File: config.mk
export PLATFORM = ihp-sg13g2
export DESIGN_NAME = cascaded_counter_ctl
export DESIGN_NICKNAME = d
export VERILOG_FILES = /design/src/rtl/casc_cnt_pkg.sv /design/src/rtl/casc_cnt_stage.sv /design/src/rtl/cascaded_counter_ctl.sv
export SDC_FILE = /design/constraint.sdc
export NUM_CORES = 1
export LEC_CHECK = 0
export BUFFER_PORTS_ARGS = -buffer_cell sg13g2_buf_4
export CAP_MARGIN = 10
export CORE_AREA = 30 30 93 96
export CTS_BUF_LIST = sg13g2_buf_4 sg13g2_buf_8
export CTS_CLUSTER_SIZE = 4
export DETAILED_ROUTE_END_ITERATION = 8
export DIE_AREA = 0 0 123 126
export HOLD_SLACK_MARGIN = 0.08
export SYNTH_ARGS = -nofsm -noshare
export SYNTH_HDL_FRONTEND = slang
export SYNTH_SLANG_ARGS = --single-unit
File: constraint.sdc
create_clock -name clk -period 1.4 [get_ports clk]
set_clock_uncertainty 0.2 [all_clocks]
set_input_delay 0.14 -clock clk [delete_from_list [all_inputs] [get_ports clk]]
set_output_delay 0.14 -clock clk [all_outputs]
set_load 0.01 [all_outputs]
File: src/rtl/casc_cnt_pkg.sv
// Shared types and default widths for the cascaded counter controller.
package casc_cnt_pkg;

    localparam int DEF_LO_W = 4;
    localparam int DEF_HI_W = 4;

    typedef enum logic [1:0] {
        ST_IDLE = 2'd0,
        ST_RUN  = 2'd1,
        ST_DONE = 2'd2
    } cc_state_t;

endpackage

File: src/rtl/casc_cnt_stage.sv
// Modulo counter stage: counts 0..limit and wraps to 0. A count already above
// the limit (limit lowered mid-run) also wraps to 0 on the next enabled edge.
// Priority: clear_n > load > clr > en.
module casc_cnt_stage
    import casc_cnt_pkg::*;
#(
    parameter int W = DEF_LO_W
) (
    input  logic         clk,
    input  logic         clear_n,
    input  logic         clr,
    input  logic         en,
    input  logic         load,
    input  logic [W-1:0] limit,
    input  logic [W-1:0] load_value,
    output logic [W-1:0] cnt
);

    // Count register with synchronous reset, load, restart clear and modulo advance.
    always_ff @(posedge clk) begin
        if (!clear_n) begin
            cnt <= '0;
        end else if (load) begin
            cnt <= load_value;
        end else if (clr) begin
            cnt <= '0;
        end else if (en) begin
            cnt <= (cnt >= limit) ? '0 : cnt + W'(1);
        end
    end

endmodule

File: src/rtl/cascaded_counter_ctl.sv
// Two-stage cascaded counter with run/stop/one-shot control.
// The high stage advances on edges where the registered low count equals tap.
// Optional parallel load is enabled by defining SYNC_LOAD_EN.
//
// state   | meaning
// --------+-----------------------------------------------------------
// ST_IDLE | count held; start resumes from the held count
// ST_RUN  | counting; stop halts, one-shot terminal moves to ST_DONE
// ST_DONE | count held at terminal; start restarts from zero
module cascaded_counter_ctl
    import casc_cnt_pkg::*;
#(
    parameter int LO_W = DEF_LO_W,
    parameter int HI_W = DEF_HI_W
) (
    input  logic                 clk,
    input  logic                 clear_n,
    input  logic                 start,
    input  logic                 stop,
    input  logic                 one_shot,
    input  logic [LO_W-1:0]      lo_max,
    input  logic [LO_W-1:0]      tap,
`ifdef SYNC_LOAD_EN
    input  logic                 load,
    input  logic [LO_W+HI_W-1:0] load_value,
`endif
    output logic [LO_W+HI_W-1:0] cct_output,
    output logic                 tap_pulse,
    output logic                 wrap_pulse,
    output logic                 busy,
    output logic                 done
);

    localparam logic [HI_W-1:0] HI_ALL = '1;

    cc_state_t             state_q;
    cc_state_t             state_d;
    logic [LO_W-1:0]       lo;
    logic [HI_W-1:0]       hi;
    logic                  load_eff;
    logic [LO_W+HI_W-1:0]  load_val;
    logic                  count_en;
    logic                  hi_en;
    logic                  restart;
    logic                  tap_d;
    logic                  wrap_d;

`ifdef SYNC_LOAD_EN
    assign load_eff = load;
    assign load_val = load_value;
`else
    assign load_eff = 1'b0;
    assign load_val = '0;
`endif

    // Next state, stage enables and pulse values; load > stop > start > count.
    always_comb begin
        state_d  = state_q;
        count_en = 1'b0;
        hi_en    = 1'b0;
        restart  = 1'b0;
        tap_d    = 1'b0;
        wrap_d   = 1'b0;
        if (load_eff) begin
            if (state_q == ST_DONE) begin
                state_d = ST_IDLE;
            end
        end else if (stop) begin
            state_d = ST_IDLE;
        end else if (start && (state_q != ST_RUN)) begin
            restart = (state_q == ST_DONE);
            state_d = ST_RUN;
        end else if (state_q == ST_RUN) begin
            count_en = 1'b1;
            if (lo == tap) begin
                tap_d = 1'b1;
                if (hi == HI_ALL) begin
                    wrap_d = 1'b1;
                    // One-shot terminal freezes hi at all-ones; free-run wraps it.
                    if (one_shot) begin
                        state_d = ST_DONE;
                    end else begin
                        hi_en = 1'b1;
                    end
                end else begin
                    hi_en = 1'b1;
                end
            end
        end
    end

    // State register and event pulse registers.
    always_ff @(posedge clk) begin
        if (!clear_n) begin
            state_q    <= ST_IDLE;
            tap_pulse  <= 1'b0;
            wrap_pulse <= 1'b0;
        end else begin
            state_q    <= state_d;
            tap_pulse  <= tap_d;
            wrap_pulse <= wrap_d;
        end
    end

    casc_cnt_stage #(.W(LO_W)) u_lo (
        .clk        (clk),
        .clear_n    (clear_n),
        .clr        (restart),
        .en         (count_en),
        .load       (load_eff),
        .limit      (lo_max),
        .load_value (load_val[LO_W-1:0]),
        .cnt        (lo)
    );

    casc_cnt_stage #(.W(HI_W)) u_hi (
        .clk        (clk),
        .clear_n    (clear_n),
        .clr        (restart),
        .en         (hi_en),
        .load       (load_eff),
        .limit      (HI_ALL),
        .load_value (load_val[LO_W+HI_W-1:LO_W]),
        .cnt        (hi)
    );

    assign cct_output = {hi, lo};
    assign busy       = (state_q == ST_RUN);
    assign done       = (state_q == ST_DONE);

endmodule

==> impl_results.md, run 1 <==
* Largest net degree at the start of global routing at 7
* Fin. Hold Viols at 0
* Cell Pwr Density at roughly 380 nW/um^2
* Clock latency on the worst-skew pair at about 170 ps
* Initial antenna violation count at 0
* Reg-to-reg startpoint: u_lo.cnt[1]
* Synth Warn # at 1
* Mean Syn Cell Area at around 16 sq um
* Area delta synth->final at 46.2%
* Total track usage at approximately 2.6%
* Flops & latches, synth at 12
* Largest family of logic cells by synthesized area: simple AND/OR/NAND/NOR gates
* Row Count at 17
* Drt initial violations at 26
* Critical Path Start Type: primary input
* PortBufs at 24
* Hold/Removal Path Class: in -> reg
* Yosys top cell area share at between 40% and 50%
* Vias in the first global route at around 630
* Share of layout cells above drive strength 1 at ~26%
* Post-synthesis xor/xnor area fraction at between 10% and 20%
* Worst flop-to-flop path endpoint: u_lo.cnt[2]
* Vias per std cell at roughly 5.2
* Leak at about 150 nW
* Max-slew violation count at 0
* Synth area leader: dfrbpq_1
* Tap Cells at 0
* Setup_tns at 0 ps
* Slew margin rel. at slightly above 90%
* Crit end category: register
* Core ar. at about 4000 sq um
* Initial Util at 30.5%
* Crit path time final at about 1300 ps
* Metal2 Routed Length at ~1700 um
* Sequential-to-total area share from yosys stat at roughly half
* TritonCTS clock tree: built
* Worst-margin pin slew at 236 ps
* # DRC at 0
* Num CTS Buffers at 3
* Post-DP HPWL at around 2400 um
* Fin nets at between 100 and 150
* Setup CP Type: in -> reg
* I/O Pins at 25
* Synth area leaders: dfrbpq_1 (48%), xnor2_1 (8.3%), nand2b_1 (4.4%)
* Crit path max fanout at 6
* Pins over their fanout limit at 0
* Simple-Gate Fraction of Synth Area at ~35%
* Die H at roughly 130 um
* Die Width at ~120 um
* Status: completed
* Grt total ovfl at 0
* RSZ-0062 raised after global routing: no
* Final setup viols at 0
* Vias post-DR at roughly 630
* Mux contribution to synthesized area at 0%
* Clk sink count at 12
* Worst path required time at around 1300 ps
* DRT Wirelength at 2740 um
* Maximum clock path buffer count at 2
* Fin crit share at between 90 and 100%
* Synth cell types at 24
* Root Buffer: buf_4
* Final Util at 44.7%
* Syn Std Cell Area at between 1000 and 1500 sq um
* R2r worst-path depth at 6
* Crit path from: stop
* H-tree levels at 1
* Placer Congestion at a little over 0.5
* FF-to-FF setup slack at roughly 130 ps
* Global-route wire length before repair at approximately 4300 um
* Diode count at 0
* Worst-path clk slew at 40 ps
* Metal3 wire length at slightly above 1000 um
* Max Fclk at slightly below 800 MHz
* Crit path capture: u_hi.cnt[2]
* Worst endpoint data arrival time at roughly 1200 ps
* TritonRoute pass-1 iters at 4
* Die area at 15500 sq um
* Compound-cell area share of the yosys netlist at 3.85%
* Gate Count Post-Synth at 76
* Wire length on Metal4 at roughly 45 um
* Maxcap violations at 0
* DRT antenna net count at 0
* Routed len/inst at between 20 and 25 um
* Maximum vdd drop at around 1900 uV
[worst min path at each step]
stage | endpoint | cells after the start | startpoint
5_1_grt | u_lo.cnt[2] | 3 | lo_max[3]
3_3_place_gp | state_q[1] | 2 | state_q[1]
6_report | u_lo.cnt[1] | 3 | lo_max[3]
4_1_cts | state_q[1] | 2 | state_q[1]
2_1_floorplan | tap_pulse | 1 | clear_n
3_5_place_dp | state_q[1] | 2 | state_q[1]
[report_power, final]
part	total [mW]	switching, mW	internal (mW)
sequential	0.467	0.00156	0.466
combinational	0.0587	0.0234	0.0353
clock	0.151	0.0718	0.0789
total	0.677	0.0968	0.580
[stage by stage]
step                      instances  area [sq um]  power, mW  hold WS, ps  setup WS [ps]
after floorplan                  87          1300      0.495         26.5            157
after detailed placement        112          1660      0.524          108           78.9
after global routing            120          1790      0.699          107           3.50
final                           120          1790      0.677         91.0            100
after global placement          112          1660      0.524          104            148
after CTS                       119          1770      0.679          121           64.5
[cells in the final DEF, fill, tap and decap left out, drive strengths merged]
| cell | netlist | routed |
|---|---|---|
| dfrbpq | 12 | 12 |
| or4 | 1 | 1 |
| nand3b | 1 | 1 |
| nor2b | 5 | 5 |
| o21ai | 2 | 2 |
| buf | 1 | 30 |
| nand4 | 3 | 3 |
| nand2b | 6 | 6 |
| nor2 | 7 | 7 |
| a22oi | 1 | 1 |
| a21oi | 2 | 2 |
| nand2 | 4 | 4 |
| and2 | 4 | 4 |
| xor2 | 2 | 2 |
| nor3 | 7 | 7 |
| or2 | 1 | 1 |
| dlygate4sd3 | 0 | 4 |
| inv | 2 | 2 |
| tiehi | 1 | 12 |
| and3 | 1 | 1 |
| nand3 | 2 | 2 |
| nor4 | 4 | 4 |
| xnor2 | 7 | 7 |
[state kept, by name (all words and copies together), names as in the netlist]
| signal | flops |
|---|---|
| tap_pulse | 1 |
| u_hi.cnt | 4 |
| wrap_pulse | 1 |
| state_q | 2 |
| u_lo.cnt | 4 |
[synth_stat cells]
cell      instances
buf_1             1
tiehi             1
nor3_2            1
nand3b_1          1
nand2b_1          6
dfrbpq_1         12
and2_1            4
xor2_1            2
or4_1             1
o21ai_1           2
nor2_2            1
nor4_1            4
a21oi_1           2
and3_1            1
nor2b_1           5
xnor2_1           7
nor3_1            6
a22oi_1           1
nand2_1           4
nand4_1           3
inv_1             2
nor2_1            6
or2_1             1
nand3_1           2
[worst max-delay path: stages]
cell	delay, ps
dlygate4sd3_1	360
buf_4	80
or2_1	180
nor2_1	140
nand4_1	150
a22oi_1	90
[cell families (layout without fill, tap and decap cells)]
logic type / Yosys count / in the layout
other: 1 / 12
XOR/XNOR: 9 / 9
AND/OR/NAND/NOR: 46 / 46
buffers and inverters: 3 / 36
flip-flops: 12 / 12
AO/OA/AOI/OAI: 5 / 5
[timing repair]
action                                 in CTS  in global routing
setup endpoints to repair                   0                  6
hold buffers                                4                  0
resized for setup                           0                  1
setup buffers                               0                  1
endpoints found under the hold margin       9                  0
[final cells by class]
type,instances,area (sq um)
timing repair buffer,31,443
multi-input combinational,60,619
tie,12,87.1
fill,251,2220
clock buffer,3,43.5
inverter,2,10.9
sequential,12,588
[layer usage]
metal | track usage [%] | vias to the layer above | share of wire [%]
Metal1 | - | 347 | -
Metal2 | 7.26 | 270 | 61
Metal4 | 0 | 0 | 1.6
Metal3 | 3.56 | 10 | 38
Metal5 | 0 | - | 0
(Power assumes the default switching activity.)
==> run 2: changes to the inputs <==
==> constraint.sdc (replaced) <==
create_clock -name clk -period 1.4 [get_ports clk]
set_clock_uncertainty 0.2 [all_clocks]
set_input_delay 0.42 -clock clk [delete_from_list [all_inputs] [get_ports clk]]
set_output_delay 0.42 -clock clk [all_outputs]
set_load 0.01 [all_outputs]
==> run 2 against run 1 <==
Compared with the run above: total power shrank 0.86%; final area shrank 2.5%; critical path depth is the same; routed wire length grew 1.0%.
==> impl_results.md, run 2 (synthesis results as in run 1) <==
* Status: completed
* Cell Pwr Density at 384 nW/um^2
* DRT Wirelength at between 2000 and 3000 um
* Setup ws final at 86.9 ps
* Clk network pwr share at between 20 and 25%
* TritonCTS clock tree: built
* Diode count at 0
* Worst flop-to-flop path endpoint: u_hi.cnt[1]
* Final Util at roughly 44%
* Share of layout cells above drive strength 1 at 26.1%
* Setup CP Type: reg -> reg
* Routed len/inst at roughly 23 um
* Initial antenna violation count at 0
* Maximum vdd drop at a little over 2000 uV
* Grt total ovfl at 0
* Placer Congestion at slightly above 0.5
* PortBufs at 24
* Maximum clock path buffer count at 2
* Combinational group share of total power at under 10%
* Die Width at roughly 120 um
* Slew margin rel. at roughly nine tenths
* Switching pwr at approximately 0.097 mW
* Num CTS Buffers at 3
* RSZ-0062 raised after global routing: no
* H-tree levels at 1
* Initial Util at between 30% and 40%
* Crit path time final at ~1300 ps
* Core ar. at 4010 sq um
* Flop pwr share at 69.8%
* Drt initial violations at ~50
* Fin nets at roughly 130
* Most frequent cells in the layout: buf_4 (28), dfrbpq_1 (12), tiehi (12), xnor2_1 (7)
* Critical Path Start Type: register
* Final setup viols at 0
* Crit end category: register
* Top flop regs: u_hi.cnt (4), u_lo.cnt (4), state_q (2)
* # DRC at 0
* Clk sink count at 12
* Hold_sp: u_hi.cnt[3]
* Row Count at 17
* Die area at ~15000 sq um
* Leading cell type in the layout, fill and taps excluded: buf_4
* Vias per std cell at 5.17
* Worst endpoint data arrival time at approximately 1200 ps
* Vias in the first global route at between 600 and 700
* Reg-to-reg startpoint: u_lo.cnt[0]
* Global-route wire length before repair at 4340 um
* Max-slew violation count at 0
* Crit path max fanout at 7
* FF-to-FF setup slack at just under 90 ps
* Area delta synth->final at 42.5%
* Worst-margin pin slew at roughly 250 ps
* Worst Hold Path EP: wrap_pulse
* Pins over their fanout limit at 0
* Fin crit share at a little over nine tenths
* Fin. Hold Viols at 0
* I/O Pins at 25
* R2r worst-path depth at 6
* Vias post-DR at between 600 and 700
* Root Buffer: buf_4
* Switch share at 14.4%
* Clock latency on the worst-skew pair at ~170 ps
* TritonRoute pass-1 iters at 4
* Dpl ws at -71.0 ps
* DRT antenna net count at 0
* Max Fclk at roughly 760 MHz
* Worst-path clk slew at roughly 50 ps
* Leak at roughly 150 nW
* Tap Cells at 0
* Post-DP HPWL at roughly 2400 um
* Hold/Removal Path Class: reg -> reg
* Die H at roughly 130 um
* Hold depth at 1
* Maxcap violations at 0
* Largest net degree at the start of global routing at 8
* Total track usage at 2.57%
* Worst path required time at ~1300 ps
* Cell Int Power at ~0.57 mW
-- run 2: per-stage QoR --
step                      area [sq um]  instances  setup TNS [ps]  power [mW]  hold WS (ps)
after CTS                         1740        119               0       0.674           127
final                             1750        119               0       0.671           124
after global routing              1750        119               0       0.696           139
after detailed placement          1700        116            -330       0.525           115
after global placement            1700        116            -253       0.524           105
after floorplan                   1300         87               0       0.495          83.1
-- run 2: cell type report --
cell class | instances | area [sq um]
clock buffer | 3 | 43.5
tie | 12 | 87.1
timing repair buffer | 30 | 399
fill | 250 | 2260
multi-input combinational | 60 | 617
sequential | 12 | 588
inverter | 2 | 10.9
-- run 2: critical path, cell delays in order (launching register included) --
cell,delay [ps]
dfrbpq_1,280
xnor2_1,140
nand4_1,130
buf_4,110
nor3_1,170
xnor2_1,130
nor2_1,50
-- run 2: what timing repair did --
item | 4_1_cts | 5_1_grt
resized for setup | 0 | 1
endpoints found under the setup margin | 0 | 1
hold buffers | 0 | 0
setup buffers | 0 | 0
-- run 2: how the worst max path moves through the flow --
stage                start          end  slack [ps]  depth (start not counted)
6_report       u_lo.cnt[0]  u_hi.cnt[1]          90                          6
5_1_grt        u_lo.cnt[0]  u_hi.cnt[1]          20                          6
4_1_cts        u_lo.cnt[0]  u_hi.cnt[1]          90                          6
3_5_place_dp        tap[1]  u_hi.cnt[1]         -70                          7
3_3_place_gp        tap[1]  u_hi.cnt[1]         -80                          7
2_1_floorplan       tap[1]  u_hi.cnt[2]          40                          5
-- run 2: routing by layer --
metal	GRT usage, %	vias up	routed length (um)
Metal5	0	-	0
Metal4	0	0	20
Metal3	3.65	4	1050
Metal2	7.08	267	1690
Metal1	-	344	-
-- run 2: power groups by stage --
stage / logic (mW) / clock network, mW / registers [mW]
after floorplan: 0.0207 / 0 / 0.474
after global placement: 0.0491 / 0 / 0.474
after detailed placement: 0.0502 / 0 / 0.474
after CTS: 0.0503 / 0.156 / 0.468
after global routing: 0.0553 / 0.173 / 0.468
final: 0.0504 / 0.152 / 0.468
==> run 3: changes to the inputs <==
- PLACE_DENSITY: unset -> 0.53
- clock period: 1.4 -> 1.14 ns (I/O delays scaled with it)
==> run 3 against run 2 <==
Compared with the run above: the flow now finishes with violations (negative setup slack); critical path type is now in -> reg; core utilization up 8.5 points; highest routed layer unchanged; combinational power up 73%; clock power up 21%; total power up 26%.
==> impl_results.md, run 3 (synthesis results as in run 1) <==
* Status: finished, violations left
* Violated checks: negative setup slack
* Metal3 wire length at between 1000 and 1500 um
* Hold_ws at roughly 130 ps
* Crit end category: register
* Switch share at between 10 and 15%
* Switching pwr at ~0.12 mW
* Clock latency on the worst-skew pair at 170 ps
* Area delta synth->final at 70.2%
* Setup CP Type: in -> reg
* Maxcap violations at 0
* Clk network pwr share at roughly 22%
* Share of layout cells above drive strength 1 at approximately 40%
* Die H at roughly 130 um
* DRT antenna net count at 0
* Top flop regs: u_hi.cnt (4), u_lo.cnt (4), state_q (2)
* PortBufs at 24
* Worst path max stage delay at 180 ps
* Wire length on Metal4 at approximately 42 um
* Worst-margin pin slew at just over 200 ps
* Vias post-DR at between 600 and 700
* Layout Cells excl Fill at ~140
* Setup_tns at -942 ps
* Dpl ws at -272 ps
* RSZ-0062 raised after global routing: yes
* Largest net degree at the start of global routing at 7
* Initial Util at about 31%
* Crit-path slowest cell: nand4_1
* Crit path time final at about 1200 ps
* Maximum vdd drop at 2150 uV
* Clk sink count at 12
* Fin. Hold Viols at 0
* Leading cell type in the layout, fill and taps excluded: buf_4
* TritonRoute pass-1 iters at 4
* Worst path required time at between 900 and 1000 ps
* Final setup viols at 14
* Total track usage at under 10%
* Flop pwr share at 67.9%
* Vias in the first global route at 711
* Row Count at 17
* Pins over their fanout limit at 0
* Cell Int Power at approximately 0.72 mW
* H-tree levels at 1
* Metal2 Routed Length at around 1800 um
* Root Buffer: buf_4
* Critical Path Start Type: primary input
* Drt initial violations at 20
* Max-slew violation count at 0
* Diode count at 0
* Fin nets at between 150 and 200
* Setup ws final at -107 ps
* Num CTS Buffers at 3
* Most frequent cells in the layout: buf_4 (25), buf_1 (19), tiehi (12), dfrbpq_1 (10), buf_2 (9)
* Placer Congestion at 0.503
* Combinational group share of total power at between 10% and 20%
* Tap Cells at 0
* Worst endpoint data arrival time at 1090 ps
* Dpl cells at around 130
* Vias per std cell at between 4 and 5
* Fin crit share at 109%
* Critical Path, Cell by Cell: buf_4, xnor2_1, nand4_1, buf_1, nor3_2, nor2_1, nor3_1
* Die area at 15500 sq um
* TritonCTS clock tree: built
* Post-DP HPWL at around 2500 um
* Routed len/inst at roughly 22 um
* Highest Signal Layer: Metal4
* Maximum clock path buffer count at 2
* Total power at about 0.85 mW
* Die Width at between 100 and 150 um
* # DRC at 0
* Initial antenna violation count at 0
* DRT Wirelength at between 3000 and 4000 um
* Hold-fix buffers at CTS at 0
* Grt total ovfl at 0
* Slew margin rel. at approximately 92%
* Crit path max fanout at 4
* Worst-path clk slew at 40 ps
* Cell Pwr Density at 406 nW/um^2
* Global-route wire length before repair at roughly 4900 um
* I/O Pins at 25
* Core ar. at ~4000 sq um
* Max Fclk at between 800 and 900 MHz
* Leak at around 130 nW
* Hold/Removal Path Class: reg -> reg
-- run 3: changes by cell type in the layout (fill, tap and decap cells not counted), sizes merged --
cell,delta
buf,+25
-- run 3: power groups by stage --
stage | registers, mW | clock network (mW) | logic [mW]
after floorplan | 0.582 | 0 | 0.0270
after global placement | 0.581 | 0 | 0.0697
after detailed placement | 0.581 | 0 | 0.0700
after CTS | 0.573 | 0.197 | 0.0855
after global routing | 0.573 | 0.211 | 0.0946
final | 0.574 | 0.184 | 0.0871
-- run 3: area by class of cell --
class                      count  area, sq um
fill                         236         1930
multi-input combinational     60          693
timing repair buffer          55          657
sequential                    12          591
tie                           12         87.1
clock buffer                   3         43.5
inverter                       2         12.7
-- run 3: final timing paths --
path | from | endpoint | slack [ps] | cells after the start
max reg2reg | u_lo.cnt[1] | u_hi.cnt[3] | -90 | 6
min reg2reg | u_hi.cnt[3] | wrap_pulse | 130 | 1
min | u_hi.cnt[3] | wrap_pulse | 130 | 1
max | tap[3] | u_hi.cnt[3] | -110 | 7
-- run 3: layer usage --
layer	global-route usage [%]	vias up
Metal4	0	0
Metal5	0	-
Metal2	7.71	288
Metal1	-	397
Metal3	4.19	10
-- run 3: through the flow --
stage               area, sq um  utilization [%]
finish                     2080             52.0
CTS                        2060             51.5
floorplan                  1330                -
detailed placement         1830             45.6
global placement           1830             45.6
global route               2080             52.0
-- run 3: what timing repair did --
action,4_1_cts,5_1_grt
resized for setup,24,3
pin swaps,11,10
hold endpoints to repair,0,0
setup buffers,7,2
endpoints found under the setup margin,16,18
-- run 3: worst max-delay path, delay by kind of cell --
kind                   cells  cell delay, ps
AND/OR/NAND/NOR            4             470
buffers and inverters      2             190
XOR/XNOR                   1              80
